$ cat src/rtl/tmr_pkg.sv
// Shared defaults and constants for the triple-modular-redundant scrub counter.
package tmr_pkg;

  localparam int unsigned DEF_WIDTH = 16;
  localparam int unsigned DEF_ERR_W = 8;

  // inj_sel code that selects no replica
  localparam logic [1:0] INJ_NONE = 2'd3;

endpackage : tmr_pkg

$ cat src/rtl/tmr_voter.sv
// Bitwise 2-of-3 majority vote over three replicas, with per-replica disagreement flags.
module tmr_voter #(
  parameter int unsigned WIDTH = 16
) (
  input  logic [WIDTH-1:0] r0,
  input  logic [WIDTH-1:0] r1,
  input  logic [WIDTH-1:0] r2,
  output logic [WIDTH-1:0] voted,
  output logic [2:0]       fault_vec,
  output logic             uncorrectable
);

  always_comb begin
    voted         = (r0 & r1) | (r1 & r2) | (r0 & r2);
    fault_vec     = {(r2 != voted), (r1 != voted), (r0 != voted)};
    uncorrectable = (r0 != r1) && (r1 != r2) && (r0 != r2);
  end

endmodule : tmr_voter

$ cat src/rtl/tmr_scrub_counter.sv
// Up/down modulo counter held in three replicas that are rewritten from the vote every cycle,
// so a single-replica upset is scrubbed at the next edge.
module tmr_scrub_counter
  import tmr_pkg::*;
#(
  parameter int unsigned     WIDTH   = DEF_WIDTH,
  parameter logic [WIDTH-1:0] MAX_VAL = {WIDTH{1'b1}},
  parameter int unsigned     ERR_W   = DEF_ERR_W
) (
  input  logic             clk,
  input  logic             rst,
  input  logic             enable,
  input  logic             up_down,
  input  logic             load,
  input  logic [WIDTH-1:0] load_val,
  input  logic             inj_en,
  input  logic [1:0]       inj_sel,
  input  logic [WIDTH-1:0] inj_mask,
  input  logic             err_clr,
  output logic [WIDTH-1:0] q_out,
  output logic             tc,
  output logic [2:0]       fault_vec,
  output logic             uncorrectable,
  output logic [ERR_W-1:0] err_count
);

  logic [WIDTH-1:0] r0, r1, r2;
  logic [WIDTH-1:0] voted;
  logic [WIDTH-1:0] nxt;
  logic [WIDTH-1:0] m0, m1, m2;
  logic             inj_on;

  tmr_voter #(.WIDTH(WIDTH)) u_voter (
    .r0            (r0),
    .r1            (r1),
    .r2            (r2),
    .voted         (voted),
    .fault_vec     (fault_vec),
    .uncorrectable (uncorrectable)
  );

  // Next value is derived from the vote only, never from a single replica.
  always_comb begin
    nxt = voted;
    if (load) begin
      nxt = load_val;
    end else if (enable && up_down) begin
      nxt = (voted >= MAX_VAL) ? '0 : voted + WIDTH'(1);
    end else if (enable) begin
      nxt = (voted == '0) ? MAX_VAL : voted - WIDTH'(1);
    end
  end

  always_comb begin
    inj_on = inj_en && (inj_sel != INJ_NONE);
    m0     = (inj_on && (inj_sel == 2'd0)) ? inj_mask : '0;
    m1     = (inj_on && (inj_sel == 2'd1)) ? inj_mask : '0;
    m2     = (inj_on && (inj_sel == 2'd2)) ? inj_mask : '0;
  end

  always_comb begin
    q_out = voted;
    tc    = enable && !load &&
            ((up_down && (voted == MAX_VAL)) || (!up_down && (voted == '0)));
  end

  // Continuous scrub: every replica is rewritten each cycle.
  always_ff @(posedge clk or posedge rst) begin
    if (rst) begin
      r0 <= '0;
      r1 <= '0;
      r2 <= '0;
    end else begin
      r0 <= nxt ^ m0;
      r1 <= nxt ^ m1;
      r2 <= nxt ^ m2;
    end
  end

  // Saturating count of cycles with any replica out of agreement; clear wins.
  always_ff @(posedge clk or posedge rst) begin
    if (rst) begin
      err_count <= '0;
    end else if (err_clr) begin
      err_count <= '0;
    end else if ((|fault_vec) && (err_count != {ERR_W{1'b1}})) begin
      err_count <= err_count + ERR_W'(1);
    end
  end

endmodule : tmr_scrub_counter

$ cat config.mk
export PLATFORM = asap7
export DESIGN_NAME = tmr_scrub_counter
export DESIGN_NICKNAME = d
export VERILOG_FILES = /design/src/rtl/tmr_pkg.sv /design/src/rtl/tmr_voter.sv /design/src/rtl/tmr_scrub_counter.sv
export SDC_FILE = /design/constraint.sdc
export NUM_CORES = 1
export LEC_CHECK = 0
export BUFFER_PORTS_ARGS = -buffer_cell BUFx4_ASAP7_75t_R
export CAP_MARGIN = 15
export CORE_UTILIZATION = 40
export CORNER = BC
export DETAILED_ROUTE_END_ITERATION = 16
export GPL_TIMING_DRIVEN = 1
export PLACE_DENSITY = 0.68
export SYNTH_ARGS = -nofsm -noshare
export SYNTH_HDL_FRONTEND = slang
export SYNTH_HIERARCHICAL = 1
export SYNTH_MINIMUM_KEEP_SIZE = 0
export SYNTH_SLANG_ARGS = --single-unit
export TNS_END_PERCENT = 20
$ cat constraint.sdc
# times in ps, capacitances in fF
create_clock -name clk -period 316 [get_ports clk]
set_input_delay 63.2 -clock clk [delete_from_list [all_inputs] [get_ports clk]]
set_output_delay 63.2 -clock clk [all_outputs]
set_load 1 [all_outputs]
==> flow_summary.html, run 1 <==
<table>
<tr><th>Metric</th><th>Value</th></tr>
<tr><th colspan="2">Status</th></tr>
<tr><td>Result of the run</td><td>finished with violations</td></tr>
<tr><td>Violations in the final reports</td><td>negative setup slack</td></tr>
<tr><th colspan="2">Synthesis</th></tr>
<tr><td>Flops &amp; latches, synth</td><td>56</td></tr>
<tr><td>Most common flop cell mapped by yosys</td><td>DFFASRHQNx1</td></tr>
<tr><td>Portion of synthesized cell area occupied by the leading cell type</td><td>about 27%</td></tr>
<tr><td>Number of warnings printed during yosys synthesis</td><td>33</td></tr>
<tr><td>Top cells by count, synth</td><td>119 x INVx1, 73 x XNOR2x2, 56 x DFFASRHQNx1</td></tr>
<tr><td>Synthesized cell area</td><td>about 80 sq um</td></tr>
<tr><td>Gate count of the mapped netlist</td><td>626</td></tr>
<tr><td>Leading cell type by number of instances after synthesis</td><td>INVx1</td></tr>
<tr><td>Part of the Yosys area used for sequential elements</td><td>27.0%</td></tr>
<tr><td>Mean instance size in the synthesized netlist</td><td>about 0.13 sq um</td></tr>
<tr><td>Top cells by area in the synthesized netlist</td><td>DFFASRHQNx1 27%, XNOR2x2 15%, XNOR2x1 8.7%</td></tr>
<tr><td>Unique masters post-synth</td><td>40</td></tr>
<tr><td>Cell type with the highest aggregate area in the netlist</td><td>DFFASRHQNx1</td></tr>
<tr><td>Share of flip-flops with an asynchronous set or reset</td><td>between 90% and 100%</td></tr>
<tr><th colspan="2">Worst hold path</th></tr>
<tr><td>Worst hold-check path type</td><td>input pin to flop</td></tr>
<tr><th colspan="2">Drt</th></tr>
<tr><td>M3 Wirelength</td><td>between 800 and 900 um</td></tr>
<tr><td>Via density per instance</td><td>about 6.7</td></tr>
<tr><td>Total wire length after detailed routing</td><td>1760 um</td></tr>
<tr><td>Total via count in the routed design</td><td>roughly 6000</td></tr>
<tr><td>Count of TritonRoute iterations in the first routing pass</td><td>4</td></tr>
<tr><td>Iter 0 DRT Violations</td><td>around 120</td></tr>
<tr><td>Remaining antenna violation count after routing</td><td>0</td></tr>
<tr><td>Drc violations</td><td>0</td></tr>
<tr><td>Routed wl M4</td><td>around 160 um</td></tr>
<tr><td>Top routing layer in use</td><td>M5</td></tr>
<tr><td>Detailed-routing wirelength on M2</td><td>687 um</td></tr>
<tr><td>WL per Instance</td><td>slightly below 2 um</td></tr>
<tr><th colspan="2">Flow run</th></tr>
<tr><td>Max-capacitance violation count</td><td>0</td></tr>
<tr><th colspan="2">Final layout</th></tr>
<tr><td>Area of the multi-input gates</td><td>between 40 and 50 sq um</td></tr>
<tr><td>Diodes inserted</td><td>0</td></tr>
<tr><td>FF+latch area</td><td>about 21 sq um</td></tr>
<tr><td>FILL cells</td><td>approximately 1000</td></tr>
<tr><td>Number of nets in the layout</td><td>828</td></tr>
<tr><td>Number of non-filler instances in the completed layout</td><td>890</td></tr>
<tr><td>Area growth syn-to-layout</td><td>20.2%</td></tr>
<tr><td>Post-layout util</td><td>about 49%</td></tr>
<tr><td>Share of layout cells above drive strength 1</td><td>a little under two fifths</td></tr>
<tr><th colspan="2">CTS</th></tr>
<tr><td>Clock Tree Root</td><td>BUFx4</td></tr>
<tr><td>Count of hold-fix buffers inserted at cts</td><td>0</td></tr>
<tr><td>Clock Path Buffers</td><td>2</td></tr>
<tr><td>CTS Buf Count</td><td>5</td></tr>
<tr><td>Post-CTS clock slew at the launch and capture registers of the worst setup and hold paths</td><td>approximately 23 ps</td></tr>
<tr><td>Clock latency on the worst-skew pair</td><td>around 46 ps</td></tr>
<tr><td>Max H-tree Level</td><td>2</td></tr>
<tr><td>Count of clock tree sinks</td><td>56</td></tr>
<tr><td>CTS tree</td><td>built</td></tr>
<tr><th colspan="2">Power and ir drop</th></tr>
<tr><td>Total power divided by cell area</td><td>16100 nW/um^2</td></tr>
<tr><td>IR drop worst, VDD</td><td>4.63 mV</td></tr>
<tr><td>Pleak</td><td>approximately 60 nW</td></tr>
<tr><th colspan="2">Placed design</th></tr>
<tr><td>Cell Count Post-Placement</td><td>around 860</td></tr>
<tr><td>Place WS</td><td>about 14 ps</td></tr>
<tr><td>Port Buffer Count</td><td>between 60 and 70</td></tr>
<tr><td>Detailed Place HPWL</td><td>1400 um</td></tr>
<tr><td>Weighted congestion at the end of routability-driven global placement</td><td>approximately 0.6</td></tr>
<tr><th colspan="2">STA</th></tr>
<tr><td>Unrepaired setup endpoints after global routing</td><td>yes</td></tr>
<tr><td>Number of max-slew violations in the final report</td><td>0</td></tr>
<tr><td>Shortest period the worst path allows</td><td>336 ps</td></tr>
<tr><td>Final number of setup-violating endpoints</td><td>3</td></tr>
<tr><td>Post-route clock skew</td><td>roughly 3.7 ps</td></tr>
<tr><td>Final critical-path setup slack</td><td>-19.6 ps</td></tr>
<tr><td>Post-route clock period utilization</td><td>106%</td></tr>
<tr><td>Actual transition at the worst max-transition pin</td><td>~150 ps</td></tr>
<tr><td>Relative slew margins</td><td>about 54%</td></tr>
<tr><td>Fmax</td><td>about 3000 MHz</td></tr>
<tr><td>Number of hold violations in the final report</td><td>0</td></tr>
<tr><th colspan="2">Critical path</th></tr>
<tr><td>CP required</td><td>around 250 ps</td></tr>
<tr><td>Element type at the critical path start</td><td>flop</td></tr>
<tr><td>Class of the most critical setup path</td><td>flop to output port</td></tr>
<tr><td>Worst Path Arrival</td><td>approximately 270 ps</td></tr>
<tr><td>Critical path, cell by cell</td><td>INVx1 &gt; AO21x1 &gt; OA21x2 &gt; AND3x1 &gt; AND2x2 &gt; AND5x1 &gt; AO21x1 &gt; AND3x1 &gt; BUFx4f</td></tr>
<tr><td>Maximum fanout along the worst path</td><td>8</td></tr>
<tr><td>Buffers plus inverters on the worst setup path</td><td>2</td></tr>
<tr><td>Maximum single-stage delay on the critical path</td><td>42 ps</td></tr>
<tr><td>Slowest cell on crit path</td><td>DFFASRHQNx1</td></tr>
<tr><td>Category of the worst setup path capture point</td><td>output port</td></tr>
<tr><td>Delay-heaviest family, CP</td><td>simple AND/OR/NAND/NOR gates</td></tr>
<tr><th colspan="2">Floorplan</th></tr>
<tr><td>Number of rows in the core area</td><td>between 50 and 60</td></tr>
<tr><td>Overall die area</td><td>between 200 and 300 sq um</td></tr>
<tr><td>Core area</td><td>roughly 190 sq um</td></tr>
<tr><td>IO Count</td><td>70</td></tr>
<tr><td>Starting density of the core</td><td>approximately two fifths</td></tr>
<tr><td>Vertical die dimension</td><td>between 15 and 20 um</td></tr>
<tr><td>Die outline width</td><td>roughly 16 um</td></tr>
<tr><th colspan="2">Global route</th></tr>
<tr><td>Maximum number of pins on one net before global-route repair</td><td>57</td></tr>
<tr><td>Overall global routing resource usage</td><td>8.26%</td></tr>
<tr><td>First-pass GRT wire length</td><td>between 2000 and 3000 um</td></tr>
<tr><td>Overflow after GRT</td><td>0</td></tr>
<tr><td>Via count of the first global-routing pass</td><td>~5500</td></tr>
</table>
-- placed cells by master (no fill, tap or decap), drive strengths merged, types with 10 or more instances in the layout --
master,n
NAND2,33
DFFASRHQN,56
AO32,10
AND3,42
AND2,41
OR3,38
OA21,27
INV,121
BUF,126
TIEHI,56
AND4,21
XNOR2,112
OR4,14
AO21,39
-- worst reg2reg max path, stage by stage (launching register included) --
cell	delay [ps]
DFFASRHQNx1	45
INVx2	8
BUFx6f	13
BUFx3	13
BUFx6f	13
AND3x1	13
OR4x1	27
OR5x1	28
OR4x1	31
NOR3x1	21
AOI211x1	24
AND2x2	29
XNOR2x2	23
AND2x2	14
-- power breakdown --
part           internal (W)  switching (W)  total, W
Combinational      0.000581       0.000478   0.00106
Sequential         0.000289      0.0000214  0.000310
Clock             0.0000654      0.0000852  0.000151
-- state kept, by name (all words and copies together), names as in the netlist --
name	count
r2	16
r0	16
err_count	8
r1	16
-- final timing paths --
kind | to | startpoint | slack, ps | depth (start not counted)
max in group asynchronous | r2[0] | rst | 222 | 3
min in group asynchronous | err_count[4] | rst | 56 | 3
worst min-delay path | err_count[7] | err_clr | 28 | 2
worst min register to register | err_count[7] | err_count[7] | 41 | 1
worst max-delay path | tc | r2[12] | -20 | 9
worst max register to register | err_count[3] | r1[0] | 3 | 13
-- per-layer routing --
metal | vias to the layer above | track usage (%)
M5 | 0 | 2.17
M1 | 2272 | -
M7 | - | 0
M3 | 368 | 16.6
M2 | 3314 | 19.6
M4 | 50 | 1.75
M6 | 0 | 0
-- metrics by stage --
stage               area [sq um]  total power [W]  TNS, ps  hold WS (ps)
global placement            91.4          0.00132        0          39.5
floorplan                   81.1          0.00113        0          38.2
global route                94.6          0.00157    -70.1          26.3
finish                      94.6          0.00152    -28.1          28.0
detailed placement          91.4          0.00132        0          40.5
CTS                         94.2          0.00151    -29.6          26.7
-- area by class of cell --
cell class | count | area share (%)
clock buffers | 7 | 0.863
clock inverters | 1 | 0.0770
inverters | 120 | 5.85
multi-input cells | 429 | 52.7
flip-flops and latches | 56 | 22.4
well taps | 102 | 3.14
tie cells | 56 | 2.59
repair buffers | 119 | 12.4
-- repair_timing --
| item | in CTS | in global routing |
|---|---|---|
| gates resized for setup | 21 | 5 |
| pin swaps | 7 | 8 |
| setup endpoints to repair | 3 | 6 |
| setup buffers | 16 | 4 |
-- cell families (layout without fill, tap and decap cells) --
group                  after synthesis  after routing  share of synthesized area [%]
AO/OA/AOI/OAI                       97             97                           13.0
XOR/XNOR                           117            117                           24.6
buffers and inverters              140            247                           9.65
flip-flops                          56             56                           27.0
other                                1             56                         0.0556
AND/OR/NAND/NOR                    215            215                           25.7
(Power assumes the default switching activity.)
==> inputs of run 2 (changes only) <==
--- a/config.mk
+++ b/config.mk
@@ -12,6 +12,7 @@
 export DETAILED_ROUTE_END_ITERATION = 16
 export GPL_TIMING_DRIVEN = 1
 export PLACE_DENSITY = 0.68
+export SLEW_MARGIN = 15
 export SYNTH_ARGS = -nofsm -noshare
 export SYNTH_HDL_FRONTEND = slang
 export SYNTH_HIERARCHICAL = 1
==> constraint.sdc (replaced) <==
# times in ps, capacitances in fF
create_clock -name clk -period 316 [get_ports clk]
set_input_delay 94.8 -clock clk [delete_from_list [all_inputs] [get_ports clk]]
set_output_delay 94.8 -clock clk [all_outputs]
set_load 1 [all_outputs]
==> flow_summary.html, run 2 (same netlist as run 1, synthesis figures left out) <==
<table>
<tr><th>Metric</th><th>Value</th></tr>
<tr><th colspan="2">Floorplan</th></tr>
<tr><td>Die outline width</td><td>16.0 um</td></tr>
<tr><td>Number of rows in the core area</td><td>just over 50</td></tr>
<tr><td>Vertical die dimension</td><td>16.0 um</td></tr>
<tr><td>Starting density of the core</td><td>40.9%</td></tr>
<tr><td>Overall die area</td><td>around 260 sq um</td></tr>
<tr><td>IO Count</td><td>70</td></tr>
<tr><td>Core area</td><td>about 190 sq um</td></tr>
<tr><th colspan="2">STA</th></tr>
<tr><td>Final critical-path setup slack</td><td>-41.5 ps</td></tr>
<tr><td>Shortest period the worst path allows</td><td>357 ps</td></tr>
<tr><td>Final number of setup-violating endpoints</td><td>5</td></tr>
<tr><td>Actual transition at the worst max-transition pin</td><td>about 160 ps</td></tr>
<tr><td>Number of hold violations in the final report</td><td>0</td></tr>
<tr><td>Post-route clock period utilization</td><td>113%</td></tr>
<tr><td>Fin Hold WS</td><td>a little over 40 ps</td></tr>
<tr><td>Number of max-slew violations in the final report</td><td>0</td></tr>
<tr><td>Relative slew margins</td><td>just over 50%</td></tr>
<tr><td>Fmax</td><td>roughly 2800 MHz</td></tr>
<tr><td>Post-route clock skew</td><td>roughly 4.3 ps</td></tr>
<tr><td>Unrepaired setup endpoints after global routing</td><td>yes</td></tr>
<tr><th colspan="2">Drt</th></tr>
<tr><td>WL per Instance</td><td>roughly 1.9 um</td></tr>
<tr><td>Remaining antenna violation count after routing</td><td>0</td></tr>
<tr><td>Count of TritonRoute iterations in the first routing pass</td><td>4</td></tr>
<tr><td>Total wire length after detailed routing</td><td>approximately 1700 um</td></tr>
<tr><td>Via density per instance</td><td>6.50</td></tr>
<tr><td>Total via count in the routed design</td><td>5938</td></tr>
<tr><td>Drc violations</td><td>0</td></tr>
<tr><td>Iter 0 DRT Violations</td><td>roughly 170</td></tr>
<tr><th colspan="2">Power and ir drop</th></tr>
<tr><td>Pleak</td><td>60.4 nW</td></tr>
<tr><td>Fraction of power spent switching nets</td><td>38.6%</td></tr>
<tr><td>Power share of the sequential group</td><td>20.4%</td></tr>
<tr><td>IR drop worst, VDD</td><td>3.98 mV</td></tr>
<tr><td>Logic gate share of total power</td><td>between 70% and 80%</td></tr>
<tr><td>Total power divided by cell area</td><td>about 16000 nW/um^2</td></tr>
<tr><td>Clock Power Share</td><td>between 8 and 9%</td></tr>
<tr><td>Internal power contribution</td><td>between 0.0009 and 0.001 W</td></tr>
<tr><td>Switching power summed over all nets</td><td>approximately 0.0006 W</td></tr>
<tr><th colspan="2">Critical path</th></tr>
<tr><td>Critical path, cell by cell</td><td>INVx1 &gt; AO21x1 &gt; OA21x2 &gt; OR4x1 &gt; OR5x1 &gt; OR3x1 &gt; INVx1 &gt; AO21x1 &gt; AND3x1 &gt; BUFx4f</td></tr>
<tr><td>Element type at the critical path start</td><td>flop</td></tr>
<tr><td>Maximum single-stage delay on the critical path</td><td>about 42 ps</td></tr>
<tr><td>Maximum fanout along the worst path</td><td>3</td></tr>
<tr><td>Class of the most critical setup path</td><td>flop to output port</td></tr>
<tr><td>CP required</td><td>around 220 ps</td></tr>
<tr><td>Delay-heaviest family, CP</td><td>simple AND/OR/NAND/NOR gates</td></tr>
<tr><td>Category of the worst setup path capture point</td><td>output port</td></tr>
<tr><td>Buffers plus inverters on the worst setup path</td><td>3</td></tr>
<tr><td>Slowest cell on crit path</td><td>DFFASRHQNx1</td></tr>
<tr><td>Worst Path Arrival</td><td>around 260 ps</td></tr>
<tr><th colspan="2">Global route</th></tr>
<tr><td>Overflow after GRT</td><td>0</td></tr>
<tr><td>First-pass GRT wire length</td><td>2670 um</td></tr>
<tr><td>Overall global routing resource usage</td><td>under 10%</td></tr>
<tr><td>Via count of the first global-routing pass</td><td>between 5000 and 6000</td></tr>
<tr><td>Maximum number of pins on one net before global-route repair</td><td>57</td></tr>
<tr><th colspan="2">Final layout</th></tr>
<tr><td>Largest registers</td><td>r0 x16, r1 x16, r2 x16</td></tr>
<tr><td>Most used cells in the layout excluding fill and tap cells</td><td>102 x INVx1, 73 x XNOR2x2, 71 x BUFx3</td></tr>
<tr><td>Share of layout cells above drive strength 1</td><td>between 30% and 40%</td></tr>
<tr><td>Most common cell after layout, fill and taps aside</td><td>INVx1</td></tr>
<tr><td>Diodes inserted</td><td>0</td></tr>
<tr><td>Area growth syn-to-layout</td><td>22.4%</td></tr>
<tr><td>Number of nets in the layout</td><td>roughly 850</td></tr>
<tr><td>Post-layout util</td><td>between 50% and 60%</td></tr>
<tr><th colspan="2">Status</th></tr>
<tr><td>Result of the run</td><td>finished with violations</td></tr>
<tr><td>Violations in the final reports</td><td>negative setup slack</td></tr>
<tr><th colspan="2">CTS</th></tr>
<tr><td>CTS tree</td><td>built</td></tr>
<tr><td>Count of clock tree sinks</td><td>56</td></tr>
<tr><td>Clock Tree Root</td><td>BUFx4</td></tr>
<tr><td>Count of hold-fix buffers inserted at cts</td><td>0</td></tr>
<tr><td>Max H-tree Level</td><td>2</td></tr>
<tr><td>Post-CTS clock slew at the launch and capture registers of the worst setup and hold paths</td><td>about 24 ps</td></tr>
<tr><td>Clock Path Buffers</td><td>2</td></tr>
<tr><td>CTS Buf Count</td><td>5</td></tr>
<tr><td>Clock latency on the worst-skew pair</td><td>roughly 45 ps</td></tr>
<tr><th colspan="2">Worst hold path</th></tr>
<tr><td>Worst hold-check path type</td><td>flop to flop</td></tr>
<tr><th colspan="2">Placed design</th></tr>
<tr><td>Port Buffer Count</td><td>a little under 70</td></tr>
<tr><td>Weighted congestion at the end of routability-driven global placement</td><td>0.579</td></tr>
<tr><td>Detailed Place HPWL</td><td>1420 um</td></tr>
<tr><th colspan="2">Flow run</th></tr>
<tr><td>Max-capacitance violation count</td><td>0</td></tr>
</table>
==> run 2: changes by cell type in the layout (fill, tap and decap cells not counted) <==
cell	change
BUFx12	-1
BUFx2	-1
BUFx3	+25
BUFx4	-1
BUFx4f	+2
BUFx6f	-2
INVx1	+2
INVx2	-2
INVx3	+1
==> run 2: through the flow <==
step                std cells  cell area [sq um]  TNS (ps)  power, W  worst slack (ps)
finish                    913               96.4      -115   0.00151             -41.5
global route              913               96.4      -155   0.00156             -50.1
CTS                       909               96.0      -109   0.00150             -46.3
detailed placement        902               95.1         0   0.00138              5.42
global placement          902               95.1         0   0.00138              5.87
floorplan                 681               81.3     -1.67   0.00114             -1.67
==> run 2: power by group through the flow <==
stage / clock network (W) / logic (W) / registers (W)
6_report: 0.000124 / 0.00108 / 0.000309
5_1_grt: 0.000133 / 0.00112 / 0.000311
4_1_cts: 0.000127 / 0.00107 / 0.000309
3_5_place_dp: 0 / 0.00106 / 0.000315
3_3_place_gp: 0 / 0.00106 / 0.000315
2_1_floorplan: 0 / 0.000823 / 0.000314
==> run 2: layer usage <==
metal	vias to the layer above	wire (um)	global-route usage [%]	share of wire (%)
M6	0	0	0	0
M5	0	43	1.70	2.5
M2	3241	682	20.1	40
M3	332	814	15.7	48
M7	-	0	0	0
M4	50	153	1.53	9.0
M1	2315	-	-	-
==> run 2: layout make-up <==
class,instances,area [sq um]
sequential,56,21.2
fill,1097,96.2
tap,102,2.97
clock buffer,5,0.510
clock inverter,2,0.146
multi-input combinational,429,49.9
timing repair buffer,143,13.7
tie,56,2.45
inverter,120,5.51
==> run 2: worst paths after layout <==
check,startpoint,end,slack (ps),depth (start not counted)
worst max-delay path,r2[6],tc,-41,10
worst min-delay path,err_count[7],err_count[7],41,1
worst max register to register,r2[0],err_count[3],10,13
worst min register to register,err_count[7],err_count[7],41,1
max in group asynchronous,rst,r0[5],187,3
min in group asynchronous,rst,err_count[5],86,3
==> run 2: worst reg2reg max path, delay by kind of cell (launching register included) <==
kind	cells	stage delay, ps
AO/OA/AOI/OAI	1	21
flip-flops	1	45
buffers and inverters	4	43
AND/OR/NAND/NOR	7	162
XOR/XNOR	1	22
==> run 2: timing repair <==
action                     in CTS  in global routing
setup buffers                   0                  4
gates cloned                    0                  0
setup endpoints to repair       5                  5
gates resized for setup        12                  6
pin swaps                       2                  7
==> inputs of run 3 (changes only) <==
--- a/config.mk
+++ b/config.mk
@@ -5,6 +5,7 @@
 export SDC_FILE = /design/constraint.sdc
 export NUM_CORES = 1
 export LEC_CHECK = 0
+export ABC_AREA = 1
 export BUFFER_PORTS_ARGS = -buffer_cell BUFx4_ASAP7_75t_R
 export CAP_MARGIN = 15
 export CORE_UTILIZATION = 40
==> flow_summary.html, run 3 <==
<table>
<tr><th>Metric</th><th>Value</th></tr>
<tr><th colspan="2">Status</th></tr>
<tr><td>Result of the run</td><td>finished with violations</td></tr>
<tr><td>Violations in the final reports</td><td>negative setup slack</td></tr>
<tr><th colspan="2">Synthesis</th></tr>
<tr><td>Cell type with the highest aggregate area in the netlist</td><td>DFFASRHQNx1</td></tr>
<tr><td>Post-synthesis share of cell area spent on full adders, half adders and majority gates</td><td>0%</td></tr>
<tr><td>Top cells by area in the synthesized netlist</td><td>DFFASRHQNx1 24%, XOR2x2 12%, NAND2x1 9.5%</td></tr>
<tr><td>Mean instance size in the synthesized netlist</td><td>around 0.12 sq um</td></tr>
<tr><td>Number of warnings printed during yosys synthesis</td><td>33</td></tr>
<tr><td>Combinational family with the most area after synthesis</td><td>simple AND/OR/NAND/NOR gates</td></tr>
<tr><td>Top cells by count, synth</td><td>104 x INVx1, 97 x NAND2x1, 71 x NOR2x1</td></tr>
<tr><td>Xor/xnor cell area share of the yosys netlist</td><td>around a fifth</td></tr>
<tr><td>Leading cell type by number of instances after synthesis</td><td>INVx1</td></tr>
<tr><td>Most common flop cell mapped by yosys</td><td>DFFASRHQNx1</td></tr>
<tr><td>Flops &amp; latches, synth</td><td>between 50 and 60</td></tr>
<tr><td>Gate count of the mapped netlist</td><td>721</td></tr>
<tr><td>Synthesized cell area</td><td>slightly below 90 sq um</td></tr>
<tr><td>Part of the Yosys area used for sequential elements</td><td>23.8%</td></tr>
<tr><td>Basic-gate share of the synthesized area counting and, or, nand and nor cells</td><td>a little under a third</td></tr>
<tr><td>Share of flip-flops with an asynchronous set or reset</td><td>100%</td></tr>
<tr><td>Unique masters post-synth</td><td>36</td></tr>
<tr><td>Portion of synthesized cell area occupied by the leading cell type</td><td>23.8%</td></tr>
<tr><td>Share of the synthesized area in compound gates (AO/OA/AOI/OAI)</td><td>a little under a fifth</td></tr>
<tr><th colspan="2">Power and ir drop</th></tr>
<tr><td>Power share of the sequential group</td><td>18.3%</td></tr>
<tr><td>IR drop worst, VDD</td><td>3.86 mV</td></tr>
<tr><td>Total power divided by cell area</td><td>15600 nW/um^2</td></tr>
<tr><td>Switching power summed over all nets</td><td>about 0.00073 W</td></tr>
<tr><td>Internal power contribution</td><td>~0.00095 W</td></tr>
<tr><td>Fraction of power spent switching nets</td><td>43.3%</td></tr>
<tr><td>Clock Power Share</td><td>9.0%</td></tr>
<tr><td>Logic gate share of total power</td><td>slightly above 70%</td></tr>
<tr><td>Pleak</td><td>roughly 67 nW</td></tr>
<tr><th colspan="2">Drt</th></tr>
<tr><td>Count of TritonRoute iterations in the first routing pass</td><td>4</td></tr>
<tr><td>Remaining antenna violation count after routing</td><td>0</td></tr>
<tr><td>Drc violations</td><td>0</td></tr>
<tr><td>Via density per instance</td><td>between 6 and 7</td></tr>
<tr><td>Total via count in the routed design</td><td>6215</td></tr>
<tr><td>Iter 0 DRT Violations</td><td>93</td></tr>
<tr><td>Total wire length after detailed routing</td><td>roughly 1800 um</td></tr>
<tr><td>WL per Instance</td><td>between 1.5 and 2 um</td></tr>
<tr><th colspan="2">Floorplan</th></tr>
<tr><td>Core area</td><td>221 sq um</td></tr>
<tr><td>Die outline width</td><td>between 15 and 20 um</td></tr>
<tr><td>Number of rows in the core area</td><td>55</td></tr>
<tr><td>Overall die area</td><td>between 200 and 300 sq um</td></tr>
<tr><td>Starting density of the core</td><td>between 40% and 50%</td></tr>
<tr><td>IO Count</td><td>70</td></tr>
<tr><td>Vertical die dimension</td><td>between 15 and 20 um</td></tr>
<tr><th colspan="2">STA</th></tr>
<tr><td>Fmax</td><td>approximately 2900 MHz</td></tr>
<tr><td>Unrepaired setup endpoints after global routing</td><td>yes</td></tr>
<tr><td>Final number of setup-violating endpoints</td><td>4</td></tr>
<tr><td>Actual transition at the worst max-transition pin</td><td>roughly 130 ps</td></tr>
<tr><td>Shortest period the worst path allows</td><td>between 300 and 400 ps</td></tr>
<tr><td>Number of max-slew violations in the final report</td><td>0</td></tr>
<tr><td>Relative slew margins</td><td>between 60% and 70%</td></tr>
<tr><td>Number of hold violations in the final report</td><td>0</td></tr>
<tr><td>Final critical-path setup slack</td><td>-32.8 ps</td></tr>
<tr><td>Post-route clock period utilization</td><td>110%</td></tr>
<tr><td>Post-route clock skew</td><td>around 4.8 ps</td></tr>
<tr><th colspan="2">Worst hold path</th></tr>
<tr><td>Hold path startpoint</td><td>err_count[3]</td></tr>
<tr><td>Worst hold-check path type</td><td>flop to flop</td></tr>
<tr><td>Number of cells on the worst hold path</td><td>1</td></tr>
<tr><td>Terminating pin of the worst hold path</td><td>err_count[3]</td></tr>
<tr><th colspan="2">CTS</th></tr>
<tr><td>Max H-tree Level</td><td>2</td></tr>
<tr><td>Clock latency on the worst-skew pair</td><td>between 40 and 50 ps</td></tr>
<tr><td>CTS Buf Count</td><td>5</td></tr>
<tr><td>Clock Path Buffers</td><td>2</td></tr>
<tr><td>CTS tree</td><td>built</td></tr>
<tr><td>Clock Tree Root</td><td>BUFx4</td></tr>
<tr><td>Count of hold-fix buffers inserted at cts</td><td>0</td></tr>
<tr><td>Post-CTS clock slew at the launch and capture registers of the worst setup and hold paths</td><td>approximately 27 ps</td></tr>
<tr><td>Count of clock tree sinks</td><td>56</td></tr>
<tr><th colspan="2">Final layout</th></tr>
<tr><td>Number of nets in the layout</td><td>950</td></tr>
<tr><td>Largest registers</td><td>r0 x16, r1 x16, r2 x16</td></tr>
<tr><td>Area growth syn-to-layout</td><td>21.2%</td></tr>
<tr><td>Share of layout cells above drive strength 1</td><td>between 40% and 50%</td></tr>
<tr><td>FILL cells</td><td>~1200</td></tr>
<tr><td>Most used cells in the layout excluding fill and tap cells</td><td>96 x INVx1, 96 x NAND2x1, 83 x BUFx3</td></tr>
<tr><td>Area of the multi-input gates</td><td>a little over 60 sq um</td></tr>
<tr><td>Post-layout util</td><td>between 40% and 50%</td></tr>
<tr><td>FF+latch area</td><td>about 21 sq um</td></tr>
<tr><td>Number of non-filler instances in the completed layout</td><td>about 1000</td></tr>
<tr><td>Diodes inserted</td><td>0</td></tr>
<tr><th colspan="2">Global route</th></tr>
<tr><td>Overflow after GRT</td><td>0</td></tr>
<tr><td>First-pass GRT wire length</td><td>2790 um</td></tr>
<tr><td>Maximum number of pins on one net before global-route repair</td><td>49</td></tr>
<tr><td>Overall global routing resource usage</td><td>slightly below 8%</td></tr>
<tr><td>Via count of the first global-routing pass</td><td>about 5700</td></tr>
<tr><th colspan="2">Critical path</th></tr>
<tr><td>Worst Path Arrival</td><td>approximately 250 ps</td></tr>
<tr><td>Class of the most critical setup path</td><td>flop to output port</td></tr>
<tr><td>Reg2Reg Capture Point</td><td>r1[10]</td></tr>
<tr><td>Category of the worst setup path capture point</td><td>output port</td></tr>
<tr><td>CP required</td><td>about 220 ps</td></tr>
<tr><td>Length in cells of the worst reg-to-reg path</td><td>15</td></tr>
<tr><td>Element type at the critical path start</td><td>flop</td></tr>
<tr><td>Flop2flop setup slack</td><td>approximately 32 ps</td></tr>
<tr><td>Maximum fanout along the worst path</td><td>2</td></tr>
<tr><td>RR Startpoint</td><td>r0[1]</td></tr>
<tr><th colspan="2">Placed design</th></tr>
<tr><td>Cell Count Post-Placement</td><td>1001</td></tr>
<tr><td>Weighted congestion at the end of routability-driven global placement</td><td>roughly 0.54</td></tr>
<tr><td>Port Buffer Count</td><td>69</td></tr>
<tr><td>Detailed Place HPWL</td><td>approximately 1500 um</td></tr>
<tr><th colspan="2">Flow run</th></tr>
<tr><td>Max-capacitance violation count</td><td>0</td></tr>
</table>
run 3: what timing repair did:
action                                  4_1_cts  5_1_grt
endpoints found under the setup margin        4        5
setup buffers                                10        1
cloned                                        0        0
pin swaps                                    14        8
gates resized for setup                       6        2
run 3: how the worst max path moves through the flow:
stage	startpoint	cells after the start	to	slack [ps]
2_1_floorplan	r0[2]	11	tc	0.4
3_5_place_dp	r0[1]	13	tc	5
6_report	r0[1]	13	tc	-33
3_3_place_gp	r0[1]	13	tc	6
5_1_grt	r1[1]	13	tc	-42
4_1_cts	r2[1]	13	tc	-33
run 3: power groups by stage:
| stage | registers, W | clock network [W] | logic, W |
|---|---|---|---|
| after detailed placement | 0.000315 | 0 | 0.00121 |
| after floorplan | 0.000314 | 0 | 0.000970 |
| after CTS | 0.000308 | 0.000152 | 0.00123 |
| after global placement | 0.000315 | 0 | 0.00120 |
| after global routing | 0.000310 | 0.000160 | 0.00128 |
| final | 0.000308 | 0.000151 | 0.00123 |
run 3: cell families after synthesis:
family | Yosys count
and+or+nand+nor | 278
other | 1
DFF | 56
AOI/OAI and AO/OA | 145
xor gates and xnor gates | 105
buffers and inverters | 136
run 3: metal layers:
layer | vias up | track usage, % | wire length (um)
M1 | 2548 | - | -
M2 | 3398 | 17.8 | 693
M3 | 229 | 16.2 | 880
M4 | 40 | 2.10 | 153
M5 | 0 | 1.24 | 32
M6 | 0 | 0 | 0
M7 | - | 0 | 0
run 3: critical path, stage by stage, from the launching register on:
cell	delay [ps]
DFFASRHQNx1	45
INVx2	9
INVx2	6
OA21x2	18
INVx2	6
OA21x2	22
NAND2x2	10
NOR2x2	11
NAND3x2	10
NOR2x2	11
NAND2x2	8
OAI21x1	9
AND4x1	25
BUFx4f	14
run 3: area by class of cell:
type                            instances  area share [%]
Clock buffer                            5           0.472
Clock inverter                          3           0.715
Multi-Input combinational cell        528            55.9
Timing Repair Buffer                  154            13.5
Inverter                              108            4.53
Sequential cell                        56            19.6
Tie cell                               56            2.27
Tap cell                              110            2.97
run 3: through the flow:
step	total power (W)	worst slack (ps)	setup TNS [ps]	instance area, sq um	hold WS [ps]
6_report	0.00168	-32.8	-41.8	108	39.8
5_1_grt	0.00175	-41.6	-88.9	108	41.3
4_1_cts	0.00169	-33.0	-47.0	108	39.9
3_5_place_dp	0.00152	5.32	0	106	39.4
3_3_place_gp	0.00152	5.75	0	106	39.0
2_1_floorplan	0.00128	0.441	0	91.8	38.0
